## src/rtl/serial_addsub_pkg.sv

```systemverilog
// Shared types and constants for the bit-serial adder/subtractor.
package serial_addsub_pkg;

    typedef enum logic [1:0] {
        ST_IDLE = 2'd0,
        ST_RUN  = 2'd1,
        ST_DONE = 2'd2
    } state_e;

    localparam logic OP_ADD = 1'b1;
    localparam logic OP_SUB = 1'b0;

endpackage

```

## src/rtl/serial_addsub_if.sv

```systemverilog
// Controller-facing handshake and operand/result bundle for serial_addsub.
interface serial_addsub_if #(
    parameter int N = 8
);
    logic         start;
    logic [N-1:0] a;
    logic [N-1:0] b;
    logic         a_ns;
    logic         busy;
    logic         done;
    logic [N-1:0] result;
    logic         cout;
    logic         ovf;

    modport master (
        output start, a, b, a_ns,
        input  busy, done, result, cout, ovf
    );

    modport slave (
        input  start, a, b, a_ns,
        output busy, done, result, cout, ovf
    );
endinterface

```

## src/rtl/serial_addsub_fas.sv

```systemverilog
// Single-bit full adder/subtractor cell; cout is carry (add) or borrow (subtract).
module fas
    import serial_addsub_pkg::*;
(
    input  logic a,
    input  logic b,
    input  logic cin,
    input  logic a_ns,
    output logic s,
    output logic cout
);

    assign s    = a ^ b ^ cin;
    assign cout = (a_ns == OP_ADD) ? ((a & b) | (cin & (a ^ b)))
                                   : ((~a & b) | (cin & ~(a ^ b)));

endmodule

```

## src/rtl/serial_addsub.sv

```systemverilog
// Bit-serial N-bit adder/subtractor: one fas cell, LSB-first, carry/borrow registered per bit.
module serial_addsub
    import serial_addsub_pkg::*;
#(
    parameter int N = 8
) (
    input  logic             clk,
    input  logic             rst,
    serial_addsub_if.slave   bus
);

    localparam int            CW   = $clog2(N);
    localparam logic [CW-1:0] LAST = CW'(N - 1);

    state_e         state_q, state_d;
    logic [N-1:0]   sh_a_q, sh_b_q;
    logic [N-2:0]   sh_r_q;
    logic [CW-1:0]  cnt_q;
    logic           op_q, carry_q;
    logic           a_msb_q, b_msb_q;
    logic [N-1:0]   result_q;
    logic           cout_q, ovf_q;

    logic           cell_s, cell_co;
    logic           load, last_bit, ovf_d;
    logic [N-1:0]   r_full;

    fas u_fas (
        .a    (sh_a_q[0]),
        .b    (sh_b_q[0]),
        .cin  (carry_q),
        .a_ns (op_q),
        .s    (cell_s),
        .cout (cell_co)
    );

    // Start is honoured in IDLE and, for back-to-back operation, in DONE.
    assign load     = bus.start && (state_q == ST_IDLE || state_q == ST_DONE);
    assign last_bit = (state_q == ST_RUN) && (cnt_q == LAST);
    assign r_full   = {cell_s, sh_r_q};
    assign ovf_d    = ((op_q == OP_ADD) ? (a_msb_q == b_msb_q) : (a_msb_q != b_msb_q))
                      && (cell_s != a_msb_q);

    always_comb begin
        state_d = state_q;
        case (state_q)
            ST_IDLE: if (bus.start) state_d = ST_RUN;
            ST_RUN:  if (cnt_q == LAST) state_d = ST_DONE;
            ST_DONE: state_d = bus.start ? ST_RUN : ST_IDLE;
            default: state_d = ST_IDLE;
        endcase
    end

    always_ff @(posedge clk or posedge rst) begin
        if (rst) begin
            state_q <= ST_IDLE;
        end else begin
            state_q <= state_d;
        end
    end

    always_ff @(posedge clk or posedge rst) begin
        if (rst) begin
            sh_a_q   <= '0;
            sh_b_q   <= '0;
            sh_r_q   <= '0;
            cnt_q    <= '0;
            op_q     <= OP_SUB;
            carry_q  <= 1'b0;
            a_msb_q  <= 1'b0;
            b_msb_q  <= 1'b0;
            result_q <= '0;
            cout_q   <= 1'b0;
            ovf_q    <= 1'b0;
        end else if (load) begin
            sh_a_q   <= bus.a;
            sh_b_q   <= bus.b;
            op_q     <= bus.a_ns;
            carry_q  <= 1'b0;
            cnt_q    <= '0;
            a_msb_q  <= bus.a[N-1];
            b_msb_q  <= bus.b[N-1];
        end else if (state_q == ST_RUN) begin
            sh_a_q  <= sh_a_q >> 1;
            sh_b_q  <= sh_b_q >> 1;
            sh_r_q  <= r_full[N-1:1];
            carry_q <= cell_co;
            cnt_q   <= cnt_q + 1'b1;
            // Visible outputs change only here, so partial sums never leak out.
            if (last_bit) begin
                result_q <= r_full;
                cout_q   <= cell_co;
                ovf_q    <= ovf_d;
            end
        end
    end

    assign bus.busy   = (state_q == ST_RUN);
    assign bus.done   = (state_q == ST_DONE);
    assign bus.result = result_q;
    assign bus.cout   = cout_q;
    assign bus.ovf    = ovf_q;

endmodule
```

## src/flat_wrapper.sv

```systemverilog
// flat-port wrapper written by rule: the top's interface ports become plain ports
module serial_addsub_flat import serial_addsub_pkg::*;
#(
    parameter int N = 8
)
  (clk, rst, bus_start, bus_a, bus_b, bus_a_ns, bus_busy, bus_done, bus_result, bus_cout, bus_ovf);
  serial_addsub_if #(.N(N)) bus_i ();
  input  logic clk;
  input  logic rst;
  input wire logic [$bits(bus_i.start)-1:0] bus_start;
  input wire logic [$bits(bus_i.a)-1:0] bus_a;
  input wire logic [$bits(bus_i.b)-1:0] bus_b;
  input wire logic [$bits(bus_i.a_ns)-1:0] bus_a_ns;
  output wire logic [$bits(bus_i.busy)-1:0] bus_busy;
  output wire logic [$bits(bus_i.done)-1:0] bus_done;
  output wire logic [$bits(bus_i.result)-1:0] bus_result;
  output wire logic [$bits(bus_i.cout)-1:0] bus_cout;
  output wire logic [$bits(bus_i.ovf)-1:0] bus_ovf;
  assign bus_i.start = bus_start;
  assign bus_i.a = bus_a;
  assign bus_i.b = bus_b;
  assign bus_i.a_ns = bus_a_ns;
  assign bus_busy = bus_i.busy;
  assign bus_done = bus_i.done;
  assign bus_result = bus_i.result;
  assign bus_cout = bus_i.cout;
  assign bus_ovf = bus_i.ovf;
  serial_addsub #(.N(N)) u_core (.clk(clk), .rst(rst), .bus(bus_i));
endmodule
```

## config.mk

```make
export PLATFORM = asap7
export DESIGN_NAME = serial_addsub_flat
export DESIGN_NICKNAME = d
export VERILOG_FILES = /design/src/rtl/serial_addsub_pkg.sv /design/src/rtl/serial_addsub_if.sv /design/src/rtl/serial_addsub_fas.sv /design/src/rtl/serial_addsub.sv /design/src/flat_wrapper.sv
export SDC_FILE = /design/constraint.sdc
export NUM_CORES = 1
export LEC_CHECK = 0
export BUFFER_PORTS_ARGS = -buffer_cell BUFx2_ASAP7_75t_R
export CAP_MARGIN = 20
export CORE_UTILIZATION = 55
export CORNER = TC
export DETAILED_ROUTE_END_ITERATION = 10
export PLACE_DENSITY = 0.82
export SYNTH_ARGS = -nofsm -noshare
export SYNTH_HDL_FRONTEND = slang
export SYNTH_SLANG_ARGS = --single-unit
export TNS_END_PERCENT = 100
```

## constraint.sdc

```tcl
# times in ps, capacitances in fF
create_clock -name clk -period 340 [get_ports clk]
set_input_delay 68 -clock clk [delete_from_list [all_inputs] [get_ports clk]]
set_output_delay 68 -clock clk [all_outputs]
set_load 1 [all_outputs]
```

## asap7_excerpts/config.mk

```make
# Some lines of asap7/config.mk
# A value set with ?= is a default, which the design's own settings replace.
export DONT_USE_CELLS          = *x1p*_ASAP7* *xp*_ASAP7*
export DONT_USE_CELLS          += SDF* ICG*
export IO_PLACER_H             ?= M4
export IO_PLACER_V             ?= M5
export MIN_ROUTING_LAYER       ?= M2
export MIN_CLK_ROUTING_LAYER   ?= M4
export MAX_ROUTING_LAYER       ?= M7
```

## asap7_excerpts/tech.lef

```lef
# Some lines of asap7/lef/asap7_tech_1x_201209.lef
LAYER M1
  TYPE ROUTING ;
  DIRECTION VERTICAL ;
  PITCH 0.036 ;
  WIDTH 0.018 ;
END M1
LAYER M2
  TYPE ROUTING ;
  DIRECTION HORIZONTAL ;
  WIDTH 0.018 ;
  PITCH 0.045 0.036 ;
END M2
LAYER M3
  TYPE ROUTING ;
  DIRECTION VERTICAL ;
  PITCH 0.036 ;
  WIDTH 0.018 ;
END M3
LAYER M4
  TYPE ROUTING ;
  DIRECTION HORIZONTAL ;
  PITCH 0.048 ;
  WIDTH 0.024 ;
END M4
LAYER M5
  TYPE ROUTING ;
  DIRECTION VERTICAL ;
  PITCH 0.048 ;
  WIDTH 0.024 ;
END M5
LAYER M6
  TYPE ROUTING ;
  DIRECTION HORIZONTAL ;
  PITCH 0.064 ;
  WIDTH 0.032 ;
END M6
LAYER M7
  TYPE ROUTING ;
  DIRECTION VERTICAL ;
  PITCH 0.064 ;
  WIDTH 0.032 ;
  TYPE ROUTING ;
  DIRECTION VERTICAL ;
END M7
# Some lines of asap7/lef/asap7sc7p5t_28_R_1x_220121a.lef
SITE asap7sc7p5t
  CLASS CORE ;
  SIZE 0.054 BY 0.270 ;
END asap7sc7p5t
```

## asap7_excerpts/setRC.tcl

```tcl
# Some lines of asap7/setRC.tcl
# Resistance in kohm and capacitance in fF, per um of wire. Final timing uses extracted values instead.
set_layer_rc -layer M2 -resistance 4.62311E-02 -capacitance 1.84542E-01
set_layer_rc -layer M3 -resistance 3.63251E-02 -capacitance 1.53955E-01
set_layer_rc -layer M4 -resistance 2.03083E-02 -capacitance 1.89434E-01
set_layer_rc -layer M5 -resistance 1.93005E-02 -capacitance 1.71593E-01
set_layer_rc -layer M6 -resistance 1.18619E-02 -capacitance 1.76146E-01
set_layer_rc -layer M7 -resistance 1.25311E-02 -capacitance 1.47030E-01
set_wire_rc -signal -resistance 3.23151E-02 -capacitance 1.73323E-01
set_wire_rc -clock -resistance 5.13971E-02 -capacitance 1.44549E-01
```

## asap7_excerpts/cells.lib

```liberty
/* Excerpt of the cell library that the flow read, with its values unchanged. Cells: for some kinds
   of gate, the type with the most total area after synthesis of the first run. It also covers part
   of the worst setup path after layout of the first run. Delay tables are given for some arcs of
   that path. All files have the units and conditions of the first. Other cells, attributes and
   tables are omitted. */
/* asap7/lib/NLDM/asap7sc7p5t_AO_RVT_TT_nldm_211120.lib.gz */
library (asap7sc7p5t_AO_RVT_TT_nldm_211120) {
  delay_model : table_lookup;
  capacitive_load_unit (1,ff);
  leakage_power_unit : "1pW";
  time_unit : "1ps";
  voltage_unit : "1V";
  input_threshold_pct_fall : 50;
  input_threshold_pct_rise : 50;
  nom_temperature : 25;
  nom_voltage : 0.7;
  output_threshold_pct_fall : 50;
  output_threshold_pct_rise : 50;
  slew_lower_threshold_pct_fall : 10;
  slew_lower_threshold_pct_rise : 10;
  slew_upper_threshold_pct_fall : 90;
  slew_upper_threshold_pct_rise : 90;
  operating_conditions (PVT_0P7V_25C) {
    process : 1;
    temperature : 25;
    voltage : 0.7;
  }
  cell (AO21x1_ASAP7_75t_R) {
    area : 0.08748;
    leakage_power () {
      value : 121.333;
    }
    pin (Y) {
      direction : output;
      function : "(A1 * A2) + (B)";
    }
    pin (A1) {
      direction : input;
      capacitance : 0.556025;
    }
    pin (A2) {
      direction : input;
      capacitance : 0.57002;
    }
    pin (B) {
      direction : input;
      capacitance : 0.570737;
    }
  }
}
/* asap7/lib/NLDM/asap7sc7p5t_INVBUF_RVT_TT_nldm_220122.lib.gz */
library (asap7sc7p5t_INVBUF_RVT_TT_nldm_211120) {
  lu_table_template (delay_template_7x7_x1) {
    variable_1 : input_net_transition;
    variable_2 : total_output_net_capacitance;
  }
  cell (INVx3_ASAP7_75t_R) {
    area : 0.0729;
    pin (Y) {
      direction : output;
      function : "!A";
      timing () {
        related_pin : "A";
        timing_sense : negative_unate;
        timing_type : combinational;
        cell_rise (delay_template_7x7_x1) {
          index_1 ("5, 10, 20, 40, 80, 160, 320");
          index_2 ("1.44, 2.88, 5.76, 11.52, 23.04, 46.08, 92.16");
          values ( \
            "5.67439, 7.67368, 11.4875, 19.1466, 34.3457, 64.7798, 125.608", \
            "7.34111, 9.49277, 13.3293, 20.9663, 36.239, 66.6244, 127.381", \
            "9.74644, 12.6132, 17.0909, 24.6852, 39.9343, 70.3694, 131.102", \
            "12.9711, 17.0825, 23.2044, 32.3012, 47.6313, 77.7937, 138.528", \
            "17.4145, 23.0968, 31.5099, 44.1466, 62.6598, 93.1157, 153.597", \
            "23.4806, 31.1677, 43.0006, 60.4669, 86.3194, 123.729, 184.515", \
            "31.9777, 42.3692, 58.5089, 82.7628, 118.345, 170.344, 244.917" \
          );
        }
      }
    }
    pin (A) {
      direction : input;
      capacitance : 1.76686;
    }
  }
}
/* asap7/lib/NLDM/asap7sc7p5t_OA_RVT_TT_nldm_211120.lib.gz */
library (asap7sc7p5t_OA_RVT_TT_nldm_211120) {
  cell (OA21x2_ASAP7_75t_R) {
    area : 0.10206;
    leakage_power () {
      value : 177.822;
    }
    pin (Y) {
      direction : output;
      function : "(A1 * B) + (A2 * B)";
    }
    pin (A1) {
      direction : input;
      capacitance : 0.554684;
    }
    pin (A2) {
      direction : input;
      capacitance : 0.584891;
    }
    pin (B) {
      direction : input;
      capacitance : 0.572654;
    }
  }
}
/* asap7/lib/NLDM/asap7sc7p5t_SEQ_RVT_TT_nldm_220123.lib */
library (asap7sc7p5t_SEQ_RVT_TT_nldm_220123) {
  lu_table_template (delay_template_7x7) {
    variable_1 : input_net_transition;
    variable_2 : total_output_net_capacitance;
  }
  cell (DFFASRHQNx1_ASAP7_75t_R) {
    area : 0.37908;
    leakage_power () {
      value : 288.555;
    }
    pin (QN) {
      direction : output;
      function : "IQN";
      timing () {
        related_pin : "CLK";
        timing_sense : non_unate;
        timing_type : rising_edge;
        cell_fall (delay_template_7x7) {
          index_1 ("5, 10, 20, 40, 80, 160, 320");
          index_2 ("0.72, 1.44, 2.88, 5.76, 11.52, 23.04, 46.08");
          values ( \
            "52.3163, 58.133, 67.2161, 80.6453, 102.26, 141.037, 216.121", \
            "54.0278, 59.8579, 68.9454, 82.3745, 103.994, 142.767, 217.848", \
            "57.3852, 63.2169, 72.3062, 85.7377, 107.359, 146.133, 221.215", \
            "63.0432, 68.8819, 77.9739, 91.4094, 113.046, 151.79, 226.828", \
            "71.2421, 77.1001, 86.1947, 99.6339, 121.274, 160.028, 235.072", \
            "82.509, 88.3227, 97.4044, 110.844, 132.466, 171.227, 246.26", \
            "97.6352, 103.419, 112.47, 125.896, 147.549, 186.348, 261.403" \
          );
        }
      }
    }
    pin (CLK) {
      direction : input;
      capacitance : 0.462899;
    }
    pin (D) {
      direction : input;
      capacitance : 0.561679;
    }
    pin (RESETN) {
      direction : input;
      capacitance : 0.73979;
    }
    pin (SETN) {
      direction : input;
      capacitance : 1.07945;
    }
    ff (IQN,IQNN) {
      clear : "!SETN";
      clocked_on : "CLK";
      next_state : "!D";
      preset : "!RESETN";
    }
  }
}
/* asap7/lib/NLDM/asap7sc7p5t_SIMPLE_RVT_TT_nldm_211120.lib.gz */
library (asap7sc7p5t_SIMPLE_RVT_TT_nldm_211120) {
  lu_table_template (delay_template_7x7_x1) {
    variable_1 : input_net_transition;
    variable_2 : total_output_net_capacitance;
  }
  cell (AND3x1_ASAP7_75t_R) {
    area : 0.08748;
    leakage_power () {
      value : 100.76;
    }
    pin (Y) {
      direction : output;
      function : "(A * B * C)";
    }
    pin (A) {
      direction : input;
      capacitance : 0.589755;
    }
    pin (B) {
      direction : input;
      capacitance : 0.553015;
    }
    pin (C) {
      direction : input;
      capacitance : 0.55229;
    }
  }
  cell (NAND2x1_ASAP7_75t_R) {
    area : 0.08748;
    leakage_power () {
      value : 91.2355;
    }
    pin (Y) {
      direction : output;
      function : "(!A) + (!B)";
    }
    pin (A) {
      direction : input;
      capacitance : 0.990183;
    }
    pin (B) {
      direction : input;
      capacitance : 0.990331;
    }
  }
  cell (NOR2x1_ASAP7_75t_R) {
    area : 0.08748;
    pin (Y) {
      direction : output;
      function : "(!A * !B)";
      timing () {
        related_pin : "A";
        timing_sense : negative_unate;
        timing_type : combinational;
        cell_fall (delay_template_7x7_x1) {
          index_1 ("5, 10, 20, 40, 80, 160, 320");
          index_2 ("0.72, 1.44, 2.88, 5.76, 11.52, 23.04, 46.08");
          values ( \
            "8.83461, 11.2902, 16.0554, 25.5098, 44.2262, 81.657, 156.35", \
            "10.4794, 12.9493, 17.715, 27.2421, 45.9406, 83.2895, 157.99", \
            "13.661, 16.4268, 21.2972, 30.6636, 49.3392, 86.7716, 161.498", \
            "18.1092, 21.9899, 28.065, 37.7846, 56.781, 93.8669, 168.34", \
            "24.4864, 29.4085, 37.7984, 50.833, 71.2877, 108.57, 182.611", \
            "33.0952, 39.8485, 51.2644, 69.1063, 96.1583, 137.733, 211.773", \
            "45.3213, 54.3711, 69.6452, 93.8672, 130.264, 186.34, 269.013" \
          );
        }
      }
    }
    pin (A) {
      direction : input;
      capacitance : 1.00136;
    }
    pin (B) {
      direction : input;
      capacitance : 1.01718;
    }
  }
}
```

# ---- Word level (Yosys, flattened, before mapping)
# Index checks and enable logic that the tools add are counted.
dict set report totals {
  wordCells 55
  in_bits 20
  output_inout_bits 12
  reg_bits 42
}
dict set report classes {
  muxes 14
  bitwise 11
  addsub 1
  eq_ne 8
  n_reduce_logical 9
}
# operator n
set ops {}
lappend ops {{$mux 8} 4}
lappend ops {{$mux 3} 2}
lappend ops {{$pmux 2 s3} 1}
lappend ops {{$mux 1} 5}
lappend ops {{$and 1x1->1} 4}
lappend ops {{$mux 2} 2}
lappend ops {{$reduce_and 2->1} 2}
lappend ops {{$add 3x1->3 const B} 1}
lappend ops {{$eq 3x3->1 const B} 1}
lappend ops {{$logic_and 1x1->1} 3}
lappend ops {{$not 1->1} 3}
lappend ops {{$reduce_and 3->1} 1}
lappend ops {{$eq 2x1->1 const B} 1}
lappend ops {{$eq 2x2->1 const B} 1}
lappend ops {{$logic_not 2->1} 1}
lappend ops {{$ne 1x1->1} 2}
lappend ops {{$ne 2x1->1 const B} 1}
lappend ops {{$ne 2x2->1 const B} 1}
lappend ops {{$or 1x1->1} 2}
lappend ops {{$reduce_bool 2->1} 1}
lappend ops {{$xor 1x1->1} 2}
lappend ops {{$eq 1x1->1} 1}
lappend ops {{$logic_or 1x1->1} 1}

# ---- Longest topological paths before layout
# Gate-level depths: netlist of the first run.
dict set report logic_depth {
  depth_word 7
  mapped_depth 8
  ltp_nobuf 7
}

# ---- Cells and area by module
# Synthesis of the first run repeated with hierarchy kept, for this count alone.
dict set report unflattened {
  hier_cells 202
  hier_area_um2 32.018
}
# mod seq_area_each_um2 n_inst area_per_inst_um2 cells_per_inst
set by_module_without_submodules {}
lappend by_module_without_submodules {serial_addsub 15.921 1 31.362 198}
lappend by_module_without_submodules {fas 0.000 1 0.656 4}

# ---- Least setup slack after synthesis of the first run
# Ideal clock, no wire load.
dict set report synth_timing {
  kind {register -> register}
  start {reg u_core.state_q[0]}
  end {reg u_core.result_q[1], in the netlist u_core.bus.result[1]}
  arrival_time_ps 213.7
  stages_incl_launch_ff 9
  t_required_ps 321.2
  synth_period_minus_slack_ps 232.4
  slack_ps 107.6
  path_cell_list {DFFASRHQNx1 > INVx3 > NAND2x2 > INVx5 > NAND2x2 > INVx3 > BUFx12f > NAND2x1 > OA21x2}
}
dict set report synth_between {
  word_cells_on_any_way 8
  cone_classes {eq/ne (2); bitwise (1); reduce/logical (5)}
}
# element line_no
set synth_lines {}
lappend synth_lines {{start: declaration} serial_addsub.sv:15} ;# state_e state_q, state_d;
lappend synth_lines {{start signal: assignment} serial_addsub.sv:58} ;# state_q <= state_d;
lappend synth_lines {{$eq 2x1->1 (*)} -}
lappend synth_lines {{net bus_busy} flat_wrapper.sv:14} ;# output wire logic [$bits(bus_i.busy)-1:0] bus_busy;
lappend synth_lines {{$logic_and 1x1->1} serial_addsub.sv:39} ;# assign last_bit = (state_q == ST_RUN) && (cnt_q == LAST);
lappend synth_lines {{$reduce_and 3->1 (no line) (*)} -}
lappend synth_lines {{end signal: assignment} serial_addsub.sv:91} ;# result_q <= r_full;
lappend synth_lines {{end: declaration} serial_addsub.sv:21} ;# logic [N-1:0] result_q;
# The timed path passes the listed nets; every way through them passes the cells marked *.
# A chain may end at the register's enable or synchronous reset.

# ---- Worst setup path after layout of the first run
dict set report layout_timing {
  start {reg u_core.state_q[0]}
  end {out bus_done}
}
dict set report layout_between {
  elab_chain_cells 1
}
# element line_no
set layout_lines {}
lappend layout_lines {{$eq 2x2->1} serial_addsub.sv:99} ;# assign bus.done = (state_q == ST_DONE);
lappend layout_lines {{end: declaration} flat_wrapper.sv:15} ;# output wire logic [$bits(bus_i.done)-1:0] bus_done;
# Every way passes these cells.

# ---- Use of the excerpt's cells after synthesis of the first run
# lib_cell n total_area_um2
set synth_cells_by_type {}
lappend synth_cells_by_type {DFFASRHQNx1 42 15.921}
lappend synth_cells_by_type {AND3x1 16 1.400}
lappend synth_cells_by_type {AO21x1 16 1.400}
lappend synth_cells_by_type {OA21x2 13 1.327}
lappend synth_cells_by_type {NAND2x1 14 1.225}
lappend synth_cells_by_type {NOR2x1 10 0.875}
lappend synth_cells_by_type {INVx3 2 0.146}
lappend synth_cells_by_type {{types not in the excerpt (17)} 75 7.071}
lappend synth_cells_by_type {{all cells} 188 29.364}

# ---- Worst setup path after layout of the first run, arc by arc
# Loads are pin plus wire capacitance. Wire resistance can move a delay away from a plain table lookup.
dict set report layout_path_start {
  kind {register -> output}
  launch_clk_at_ps 54.9
}
# lib_cell pins edges input_wire_delay_ps input_transition_ps load_cap_fF cell_delay_ps
set layout_path_arcs {}
lappend layout_path_arcs {DFFASRHQNx1 CLK->QN rise->fall 0.0 39.0 4.50 85.1}
lappend layout_path_arcs {INVx3 A->Y fall->rise 0.3 51.0 2.76 18.3}
lappend layout_path_arcs {BUFx3 A->Y rise->rise 0.1 20.8 15.53 38.2}
lappend layout_path_arcs {NOR2x1 A->Y rise->fall 4.6 55.0 0.59 19.7}
lappend layout_path_arcs {BUFx2 A->Y fall->fall 0.0 19.0 1.13 22.8}
dict set report layout_path_end {
  arrival_time_ps 244.2
  t_required_ps 272.0
  slack_ps 27.8
}

==> summary.txt, run 1 <==
Clock network
  • Clock sink count: 42
  • Clock transition at the register clock pins on the worst setup and hold paths after CTS: 39 ps
  • Insertion delay of the later-clocked pin in the worst-skew pair: 56 ps
  • TritonCTS clock tree: done
  • Post-CTS setup buffers: 0
  • H-tree lvl count: 2
  • CTS buffer count: 5
  • Hold-fix buffers, CTS: 0
  • Maximum clock path buffer count: 2
  • Quantity of gates resized following cts: 0
  • Buffer cell driving the clock tree root: BUFx2

Critical path
  • FF-to-FF path depth: 5
  • Worst-path fanout max: 22
  • Critical-path cell list: INVx3 -> BUFx3 -> NOR2x1 -> BUFx2
  • Startpoint types: flip-flop
  • Crit path max-delay cell type: DFFASRHQNx1
  • Longest individual stage delay on the worst path: 85 ps
  • Origin of the critical flop-to-flop path: u_core.state_q[0]
  • CP Class: reg2out
  • Crit path DAT: 244 ps
  • Reg-to-reg endpoint: u_core.sh_b_q[0]
  • Worst path required time: 272 ps
  • Worst-case register-to-register setup slack: 80 ps
  • Setup crit end kind: primary output

Run
  • Max-cap check violation count: 0

Logic synthesis
  • Number of synthesized register bits: 42
  • Area of the mapped netlist: 29.4 um^2
  • Largest area contributor in the netlist: DFFASRHQNx1
  • Top post-synthesis cells by area: DFFASRHQNx1, AND3x1, AO21x1, AOI21x1, OA21x2
  • Top_reg_cell synth: DFFASRHQNx1
  • Syn. warnings: 1
  • Cell count after synthesis: 188
  • Share of the synthesized area in the top cell type: 54.2%
  • Share of synthesized flip-flops with an asynchronous set or reset: 100%
  • Count of different cell masters after synthesis: 24
  • Seq/Total Area, Yosys: 54.2%
  • Mean cell area of the mapped netlist: 0.156 um^2

Global routing
  • First-pass GRT wire length: 810 um
  • Maximum number of pins on one net before global-route repair: 27
  • All-Layer GR Usage: 7.23%
  • Via count of the first global-routing pass: 1789
  • Total global routing overflow: 0

Drt
  • WL per Instance: 1.50 um
  • Routed length on M2: 174 um
  • Length of routed M4 wiring: 43 um
  • DR WL M3: 238 um
  • DR iter-0 viols: 59
  • Vias: 1863
  • Top sig layer: M5
  • DR DRC count: 0
  • Residual antenna-violating net count after detailed routing: 0
  • Vias per inst: 5.91
  • Routed WL: 471 um
  • Pre-Repair DR Iteration Count: 4

STA
  • Least-Margin Pin Slew: 147 ps
  • Setup repair after global routing missed its margin: no
  • Fin. Hold Viols: 0
  • Skew final: 5.80 ps
  • # setup viols final: 0
  • Share of the cycle needed by the critical path after routing: 91.8%
  • Setup TNS Final: 0 ps
  • Remaining max-slew budget at the tightest pin: 54.0%
  • Top achievable clock speed: 3.20 GHz
  • Final number of max-transition violations: 0
  • Clock period minus worst slack: 312 ps

Hold path
  • Path category of the worst min-delay check: in2reg
  • End point of the most critical hold path: u_core.sh_b_q[4]
  • Depth of the worst hold-timing path: 3
  • Hold Path Origin: bus_b[4]

Floorplan
  • Floorplan Core Area: 50.8 um^2
  • Chip height: 9.31 um
  • Row count: 26
  • Die Wd: 9.31 um
  • Effective utilization at floorplan: 57.8%
  • Number of ports placed on the die boundary: 32
  • Area of the die: 86.6 um^2

Power and ir drop
  • Peak supply drop: 0.00453 V
  • Ratio of total power to cell area: 19900 nW/um^2
  • Power share of the clock group: 10.0%
  • Logic pwr share: 47.5%
  • Fraction of power consumed by sequential logic: 42.5%
  • Internal Pwr Total: 436 uW
  • Switching power summed over all nets: 258 uW
  • Leakage power: 0.0212 uW
  • Switch share: 37.2%

Final layout
  • Number of diodes: 0
  • Proportion of layout cells with a drive suffix above 1: 26.6%
  • Utilization of the core after routing: 68.7%
  • Footprint of the flip-flops and latches: 15.9 um^2
  • Number of filler instances in the final layout: 279
  • Final net count: 282
  • Layout overhead on the synthesized area: 18.9%
  • Combined area of the multi-input logic cells: 10.9 um^2

Placement
  • Detailed-placement wirelength estimate: 349 um
  • Global placement routability congestion: 0.510
  • Input/output buffers: 31

Run status
  • Outcome: completed
-- critical path, delay by kind of cell (launching register included) --
family        cells  cell delay [ps]
simple gates      1               20
flops             1               85
buf+inv           3               79
-- area by class of cell --
| cell class | instances | share of cell area (%) |
|---|---|---|
| clock inverter | 2 | 0.459 |
| multi-input combinational | 107 | 31.4 |
| clock buffer | 6 | 1.25 |
| tie | 42 | 5.26 |
| tap | 52 | 4.34 |
| timing repair buffer | 36 | 7.89 |
| sequential | 42 | 45.6 |
| inverter | 28 | 3.84 |
-- routing by layer --
metal | up-vias | global-route usage (%)
M7 | - | 0
M6 | 0 | 0
M5 | 0 | 2.50
M4 | 21 | 2.95
M3 | 101 | 14.1
M2 | 1012 | 16.0
M1 | 729 | -
-- cell usage after synthesis (3+ instances only) --
library cell	instances
AND3x1	16
AO21x1	16
BUFx2	8
NAND2x1	14
DFFASRHQNx1	42
INVx1	25
NOR2x1	10
OA21x2	13
AOI21x1	12
AO32x1	10
XNOR2x2	3
-- stage by stage --
step / worst slack [ps] / hold slack [ps] / cell area [um^2] / power [uW] / instances
after floorplan: 108 / 58.4 / 31.2 / 584 / 229
after global placement: 91.7 / 60.3 / 34.3 / 624 / 307
after detailed placement: 85.0 / 60.7 / 34.3 / 631 / 307
after CTS: 28.3 / 23.1 / 34.9 / 696 / 315
after global routing: 18.6 / 21.1 / 34.9 / 720 / 315
final: 27.8 / 23.7 / 34.9 / 695 / 315
-- placed cells by master (no fill, tap or decap) --
master,instances
XOR2x2,2
XNOR2x2,3
AOI21x1,12
TIEHIx1,42
AND3x1,16
NOR3x1,1
BUFx6f,1
NAND2x2,2
AO21x1,16
BUFx3,4
MAJx2,1
INVx3,3
NAND2x1,14
OA21x2,13
OAI21x1,1
AND2x2,2
NOR2x1,10
INVx4,1
AO32x1,10
INVx5,1
AND4x1,1
AO221x1,2
BUFx2,37
DFFASRHQNx1,42
INVx1,25
OR3x1,1
-- sequential cells by signal, summed over array words and instances (netlist names), 2 cells and up --
name and count:
u_core.bus.result 8, u_core.sh_a_q 8, u_core.sh_b_q 8, u_core.sh_r_q 7
u_core.cnt_q 3, u_core.state_q 2
-- power groups by stage --
stage                     sequential (uW)  clock, uW  combinational, uW
final                                 295       69.7                330
after global placement                299          0                325
after global routing                  299       73.4                347
after detailed placement              301          0                330
after floorplan                       294          0                290
after CTS                             295       70.0                331
-- logic make-up after synthesis --
kind of cell    share of synthesized area, %
other cells                            0.149
compound gates                          19.4
buf+inv                                 8.34
simple gates                            14.7
fa+ha+maj                              0.447
flops                                   54.2
xor+xnor                                2.73
-- worst max path at each step --
stage                      start                   end  slack [ps]  cells after the start
6_report       u_core.state_q[0]              bus_done          28                      4
3_3_place_gp   u_core.state_q[0]      u_core.sh_a_q[7]          92                      5
2_1_floorplan  u_core.state_q[0]  u_core.bus.result[1]         108                      8
4_1_cts        u_core.state_q[0]              bus_done          28                      4
3_5_place_dp   u_core.state_q[0]      u_core.sh_a_q[7]          85                      5
5_1_grt        u_core.state_q[0]              bus_done          19                      4
Note: power is estimated with default switching activity, not from simulation.
==> run 2, diff against run 1 <==
- RECOVER_POWER: unset -> 25
==> run 2 against run 1 <==
Against the previous run: register-to-register slack hardly changed; die area stayed put; largest power group unchanged; via count stayed put; worst setup slack stayed put; global-route usage stayed put; sequential share of layout area is 0.095 points higher; flip-flop and latch count stayed put; count of clock-buffer cells in the layout stayed put; final area is 0.21% lower; core utilization is 0.14 points lower; worst hold slack stayed put; final cell count stayed put.
==> summary.txt, run 2 (synthesized netlist as in run 1, its figures left out) <==
Drt
  • WL per Instance: 1.50 um (unchanged)
  • Vias per inst: 5.91 (unchanged)
  • Vias: 1863 (unchanged)
  • Residual antenna-violating net count after detailed routing: 0 (unchanged)
  • Pre-Repair DR Iteration Count: 4 (unchanged)
  • Routed WL: 471 um (unchanged)
  • DR iter-0 viols: 59 (unchanged)
  • DR DRC count: 0 (unchanged)

Clock network
  • Clock transition at the register clock pins on the worst setup and hold paths after CTS: 39 ps (about the same)
  • Maximum clock path buffer count: 2 (unchanged)
  • Insertion delay of the later-clocked pin in the worst-skew pair: 56 ps (about the same)
  • Post-CTS setup buffers: 0 (unchanged)
  • Buffer cell driving the clock tree root: BUFx2
  • H-tree lvl count: 2 (unchanged)
  • Quantity of gates resized following cts: 0 (unchanged)
  • TritonCTS clock tree: done
  • Clock sink count: 42 (unchanged)
  • Hold-fix buffers, CTS: 0 (unchanged)
  • CTS buffer count: 5 (unchanged)

Placement
  • Dpl cell area: 34.3 um^2 (unchanged)
  • Input/output buffers: 31 (unchanged)
  • Detailed-placement wirelength estimate: 349 um (unchanged)
  • Cell count after placement: 307 (unchanged)
  • Global placement routability congestion: 0.510 (unchanged)

Final layout
  • Number of non-filler instances in the completed layout: 315 (unchanged)
  • Number of diodes: 0 (unchanged)
  • Design Area, Final: 34.8 um^2 (-0.21%)
  • Utilization of the core after routing: 68.6% (-0.14 points)
  • Final net count: 282 (unchanged)
  • Layout overhead on the synthesized area: 18.7%
  • Most frequent cells in the layout: DFFASRHQNx1, TIEHIx1, BUFx2
  • Proportion of layout cells with a drive suffix above 1: 26.6% (unchanged)

Hold path
  • Hold Path Origin: bus_b[4]
  • Path category of the worst min-delay check: in2reg

STA
  • Fin. Hold Viols: 0 (unchanged)
  • Remaining max-slew budget at the tightest pin: 55.9% (+1.9 points)
  • Setup TNS Final: 0 ps (unchanged)
  • Top achievable clock speed: 3.20 GHz (unchanged)
  • Skew final: 5.80 ps (unchanged)
  • Share of the cycle needed by the critical path after routing: 91.8% (unchanged)
  • Final number of max-transition violations: 0 (unchanged)
  • # setup viols final: 0 (unchanged)
  • Least-Margin Pin Slew: 141 ps (-6.15 ps)
  • Setup repair after global routing missed its margin: no
  • Clock period minus worst slack: 312 ps (unchanged)

Power and ir drop
  • Power after layout: 694 uW (about the same)
  • Leakage power: 0.0211 uW (-0.64%)
  • Peak supply drop: 0.00453 V (about the same)
  • Ratio of total power to cell area: 19900 nW/um^2 (+0.17%)

Floorplan
  • Effective utilization at floorplan: 57.8% (unchanged)
  • Chip height: 9.31 um (unchanged)
  • Row count: 26 (unchanged)
  • Floorplan Core Area: 50.8 um^2 (unchanged)
  • Area of the die: 86.6 um^2 (unchanged)
  • Die Wd: 9.31 um (unchanged)
  • Number of ports placed on the die boundary: 32 (unchanged)

Critical path
  • Crit path DAT: 244 ps (about the same)
  • Worst path required time: 272 ps (about the same)
  • Worst-path fanout max: 22 (unchanged)
  • Origin of the critical flop-to-flop path: u_core.state_q[0]
  • CP Class: reg2out
  • Startpoint of the most critical setup path: u_core.state_q[0]
  • Setup crit end kind: primary output
  • Startpoint types: flip-flop

Global routing
  • Via count of the first global-routing pass: 1789 (unchanged)
  • All-Layer GR Usage: 7.23% (unchanged)
  • Maximum number of pins on one net before global-route repair: 27 (unchanged)
  • Total global routing overflow: 0 (unchanged)
  • First-pass GRT wire length: 810 um (unchanged)

Run
  • Max-cap check violation count: 0 (unchanged)

Run status
  • Outcome: completed
==> run 2: path summary, 6_finish.rpt <==
| kind | endpoint | slack, ps | depth (start not counted) |
|---|---|---|---|
| hold / removal | u_core.sh_b_q[4] | 24 | 3 |
| hold reg to reg | u_core.sh_r_q[0] | 58 | 1 |
| setup reg to reg | u_core.sh_b_q[0] | 80 | 5 |
| min in group asynchronous | u_core.bus.result[3] | 37 | 2 |
| setup / recovery | bus_done | 28 | 4 |
| max in group asynchronous | u_core.sh_a_q[7] | 183 | 3 |
==> run 2: cell type report <==
class,count,area (um^2)
flip-flops and latches,42,15.9
repair buffers,36,2.68
fillers,281,16.0
well taps,52,1.52
clock inverters,2,0.160
multi-input cells,107,10.9
clock buffers,6,0.437
inverters,28,1.34
tie cells,42,1.84
==> run 2: critical path, cell delays in order, from the launching register on <==
cell         delay [ps]
DFFASRHQNx1          85
INVx3                18
BUFx3                38
NOR2x1               20
BUFx2                23
==> run 2: report_power, final <==
part | switching (uW) | internal [uW] | total (uW)
Combinational | 160 | 170 | 330
Clock | 49.1 | 20.5 | 69.7
Sequential | 49.0 | 246 | 295
Total | 258 | 436 | 694
==> run 2: layer usage <==
layer | vias up | wire length [um] | track usage [%]
M7 | - | 0 | 0
M6 | 0 | 0 | 0
M5 | 0 | 15 | 2.50
M4 | 21 | 43 | 2.95
M3 | 101 | 238 | 14.1
M2 | 1012 | 174 | 16.0
M1 | 729 | - | -
==> run 2: metrics by stage <==
step	setup slack, ps	hold WS [ps]
5_1_grt	18.6	21.1
6_report	27.8	23.7
4_1_cts	28.3	23.1
2_1_floorplan	108	58.4
3_3_place_gp	91.7	60.3
3_5_place_dp	85.0	60.7
==> run 3, diff against run 2 <==
- CTS_CLUSTER_SIZE: unset -> 28
- HOLD_SLACK_MARGIN: unset -> 10.0
- REMOVE_ABC_BUFFERS: unset -> 1
==> run 3 against run 2 <==
Against the previous run: register-to-register slack about the same; non-clock buffer count is the same; global-route usage is 0.086 points lower; worst setup slack improved by 0.64 ps; final area increased by 0.63%; maximum frequency is 0.20% higher; critical path type unchanged; largest cell class unchanged; largest power group unchanged; highest routed layer unchanged.
==> summary.txt, run 3 (synthesized netlist as in run 1, its figures left out) <==
STA
  • Clock period minus worst slack: 312 ps (-0.638 ps)
  • Least-Margin Pin Slew: 184 ps (+43.4 ps)
  • Setup repair after global routing missed its margin: no
  • Skew final: 5.56 ps (-0.239 ps)
  • Share of the cycle needed by the critical path after routing: 91.6% (-0.19 points)
  • Setup TNS Final: 0 ps (unchanged)
  • Remaining max-slew budget at the tightest pin: 42.3% (-14 points)
  • Final number of max-transition violations: 0 (unchanged)
  • Fin. Hold Viols: 0 (unchanged)
  • # setup viols final: 0 (unchanged)
  • Top achievable clock speed: 3.21 GHz (+0.20%)

Final layout
  • Final net count: 282 (unchanged)
  • Most frequent cells in the layout: DFFASRHQNx1, TIEHIx1, BUFx2
  • Proportion of layout cells with a drive suffix above 1: 26.6% (unchanged)
  • Layout overhead on the synthesized area: 19.4%
  • Number of diodes: 0 (unchanged)
  • Utilization of the core after routing: 69.0% (+0.43 points)

Global routing
  • All-Layer GR Usage: 7.15% (-0.086 points)
  • Via count of the first global-routing pass: 1845 (+3.1%)
  • Maximum number of pins on one net before global-route repair: 43 (+59%)
  • First-pass GRT wire length: 794 um (-2.0%)
  • Total global routing overflow: 0 (unchanged)

Run status
  • Outcome: completed

Power and ir drop
  • Fraction of power consumed by sequential logic: 41.5% (-1.0 points)
  • Ratio of total power to cell area: 20300 nW/um^2 (+1.6%)
  • Peak supply drop: 0.00435 V (-3.8%)
  • Internal Pwr Total: 456 uW (+4.5%)
  • Switching power summed over all nets: 254 uW (-1.5%)
  • Leakage power: 0.0215 uW (+1.7%)
  • Switch share: 35.8% (-1.4 points)
  • Logic pwr share: 46.5% (-1.0 points)
  • Power share of the clock group: 12.0% (+2.0 points)

Clock network
  • CTS buffer count: 5 (unchanged)
  • Quantity of gates resized following cts: 0 (unchanged)
  • Clock transition at the register clock pins on the worst setup and hold paths after CTS: 37 ps (-3 ps)
  • Maximum clock path buffer count: 2 (unchanged)
  • Clock sink count: 42 (unchanged)
  • Buffer cell driving the clock tree root: BUFx2
  • TritonCTS clock tree: done
  • Post-CTS setup buffers: 0 (unchanged)
  • H-tree lvl count: 2 (unchanged)
  • Hold-fix buffers, CTS: 0 (unchanged)
  • Insertion delay of the later-clocked pin in the worst-skew pair: 54 ps (about the same)

Hold path
  • Hold Path Origin: bus_b[4]
  • Path category of the worst min-delay check: in2reg
  • Depth of the worst hold-timing path: 3 (unchanged)
  • End point of the most critical hold path: u_core.sh_b_q[4]

Drt
  • DR DRC count: 0 (unchanged)
  • Pre-Repair DR Iteration Count: 4 (unchanged)
  • WL per Instance: 1.50 um (unchanged)
  • Routed WL: 471 um (unchanged)
  • Vias: 1918 (+3.0%)
  • Residual antenna-violating net count after detailed routing: 0 (unchanged)
  • Vias per inst: 6.09 (+3.0%)
  • DR iter-0 viols: 45 (-24%)

Floorplan
  • Chip height: 9.31 um (unchanged)
  • Die Wd: 9.31 um (unchanged)
  • Effective utilization at floorplan: 57.8% (unchanged)
  • Number of ports placed on the die boundary: 32 (unchanged)
  • Row count: 26 (unchanged)
  • Area of the die: 86.6 um^2 (unchanged)
  • Floorplan Core Area: 50.8 um^2 (unchanged)

Critical path
  • Crit path max-delay cell type: DFFASRHQNx1
  • Startpoint types: flip-flop
  • FF-to-FF path depth: 5 (unchanged)
  • CP Class: reg2out
  • CP top delay family: flip-flops
  • Setup crit end kind: primary output
  • Worst path required time: 272 ps (about the same)
  • Worst-path fanout max: 22 (unchanged)
  • Worst-case register-to-register setup slack: 81 ps (about the same)
  • Origin of the critical flop-to-flop path: u_core.state_q[0]
  • Longest individual stage delay on the worst path: 85 ps (about the same)
  • Critical-path cell list: INVx3 -> BUFx3 -> NOR2x1 -> BUFx2
  • Crit path DAT: 244 ps (about the same)
  • Reg-to-reg endpoint: u_core.sh_a_q[7]
  • Critical path buffer and inverter count: 3 (unchanged)

Run
  • Max-cap check violation count: 0 (unchanged)

Placement
  • Detailed-placement wirelength estimate: 344 um (-1.2%)
  • Global placement routability congestion: 0.488 (-4.3%)
  • Input/output buffers: 31 (unchanged)
==> run 3: worst max path at each step <==
stage                 startpoint          endpoint  slack (ps)  depth (start not counted)
3_5_place_dp   u_core.state_q[0]    u_core.carry_q          86                          5
3_3_place_gp   u_core.state_q[0]  u_core.sh_a_q[7]          91                          5
6_report       u_core.state_q[0]          bus_done          28                          4
5_1_grt        u_core.state_q[0]          bus_done          19                          4
4_1_cts        u_core.state_q[0]          bus_done          31                          4
2_1_floorplan  u_core.state_q[1]    u_core.bus.ovf          27                          6
==> run 3: through the flow <==
step | total power [uW] | cell area [um^2] | cells | setup WS, ps | hold slack, ps
finish | 710 | 35.1 | 315 | 28.4 | 28.3
global route | 735 | 35.1 | 315 | 19.2 | 25.2
CTS | 712 | 35.1 | 315 | 30.5 | 27.6
detailed placement | 631 | 34.3 | 307 | 85.9 | 61.2
global placement | 623 | 34.3 | 307 | 91.2 | 60.7
floorplan | 568 | 30.0 | 219 | 27.4 | 58.4
==> run 3: tightest hold or removal path, delay by kind of cell <==
family          cells  cell delay [ps]
buf+inv             1               15
simple gates        1               10
compound gates      1                8
==> run 3: cell type report <==
type	instances	area, um^2
tap	52	1.52
multi-input combinational	107	10.9
clock buffer	8	0.816
sequential	42	15.9
timing repair buffer	36	2.68
inverter	28	1.34
tie	42	1.84
fill	274	15.7
==> run 3: power groups by stage <==
stage	clock network, uW	logic (uW)	registers [uW]
4_1_cts	85.3	331	295
2_1_floorplan	0	272	297
3_5_place_dp	0	330	301
5_1_grt	89.5	346	299
3_3_place_gp	0	324	299
6_report	85.3	330	295
==> run 3: layer usage <==
layer | wire length (um) | vias to the layer above | track usage [%]
M2 | 163 | 1053 | 15.5
M7 | 0 | - | 0
M6 | 0 | 0 | 0
M5 | 19 | 0 | 2.79
M3 | 233 | 118 | 14.0
M1 | - | 729 | -
M4 | 54 | 18 | 2.81
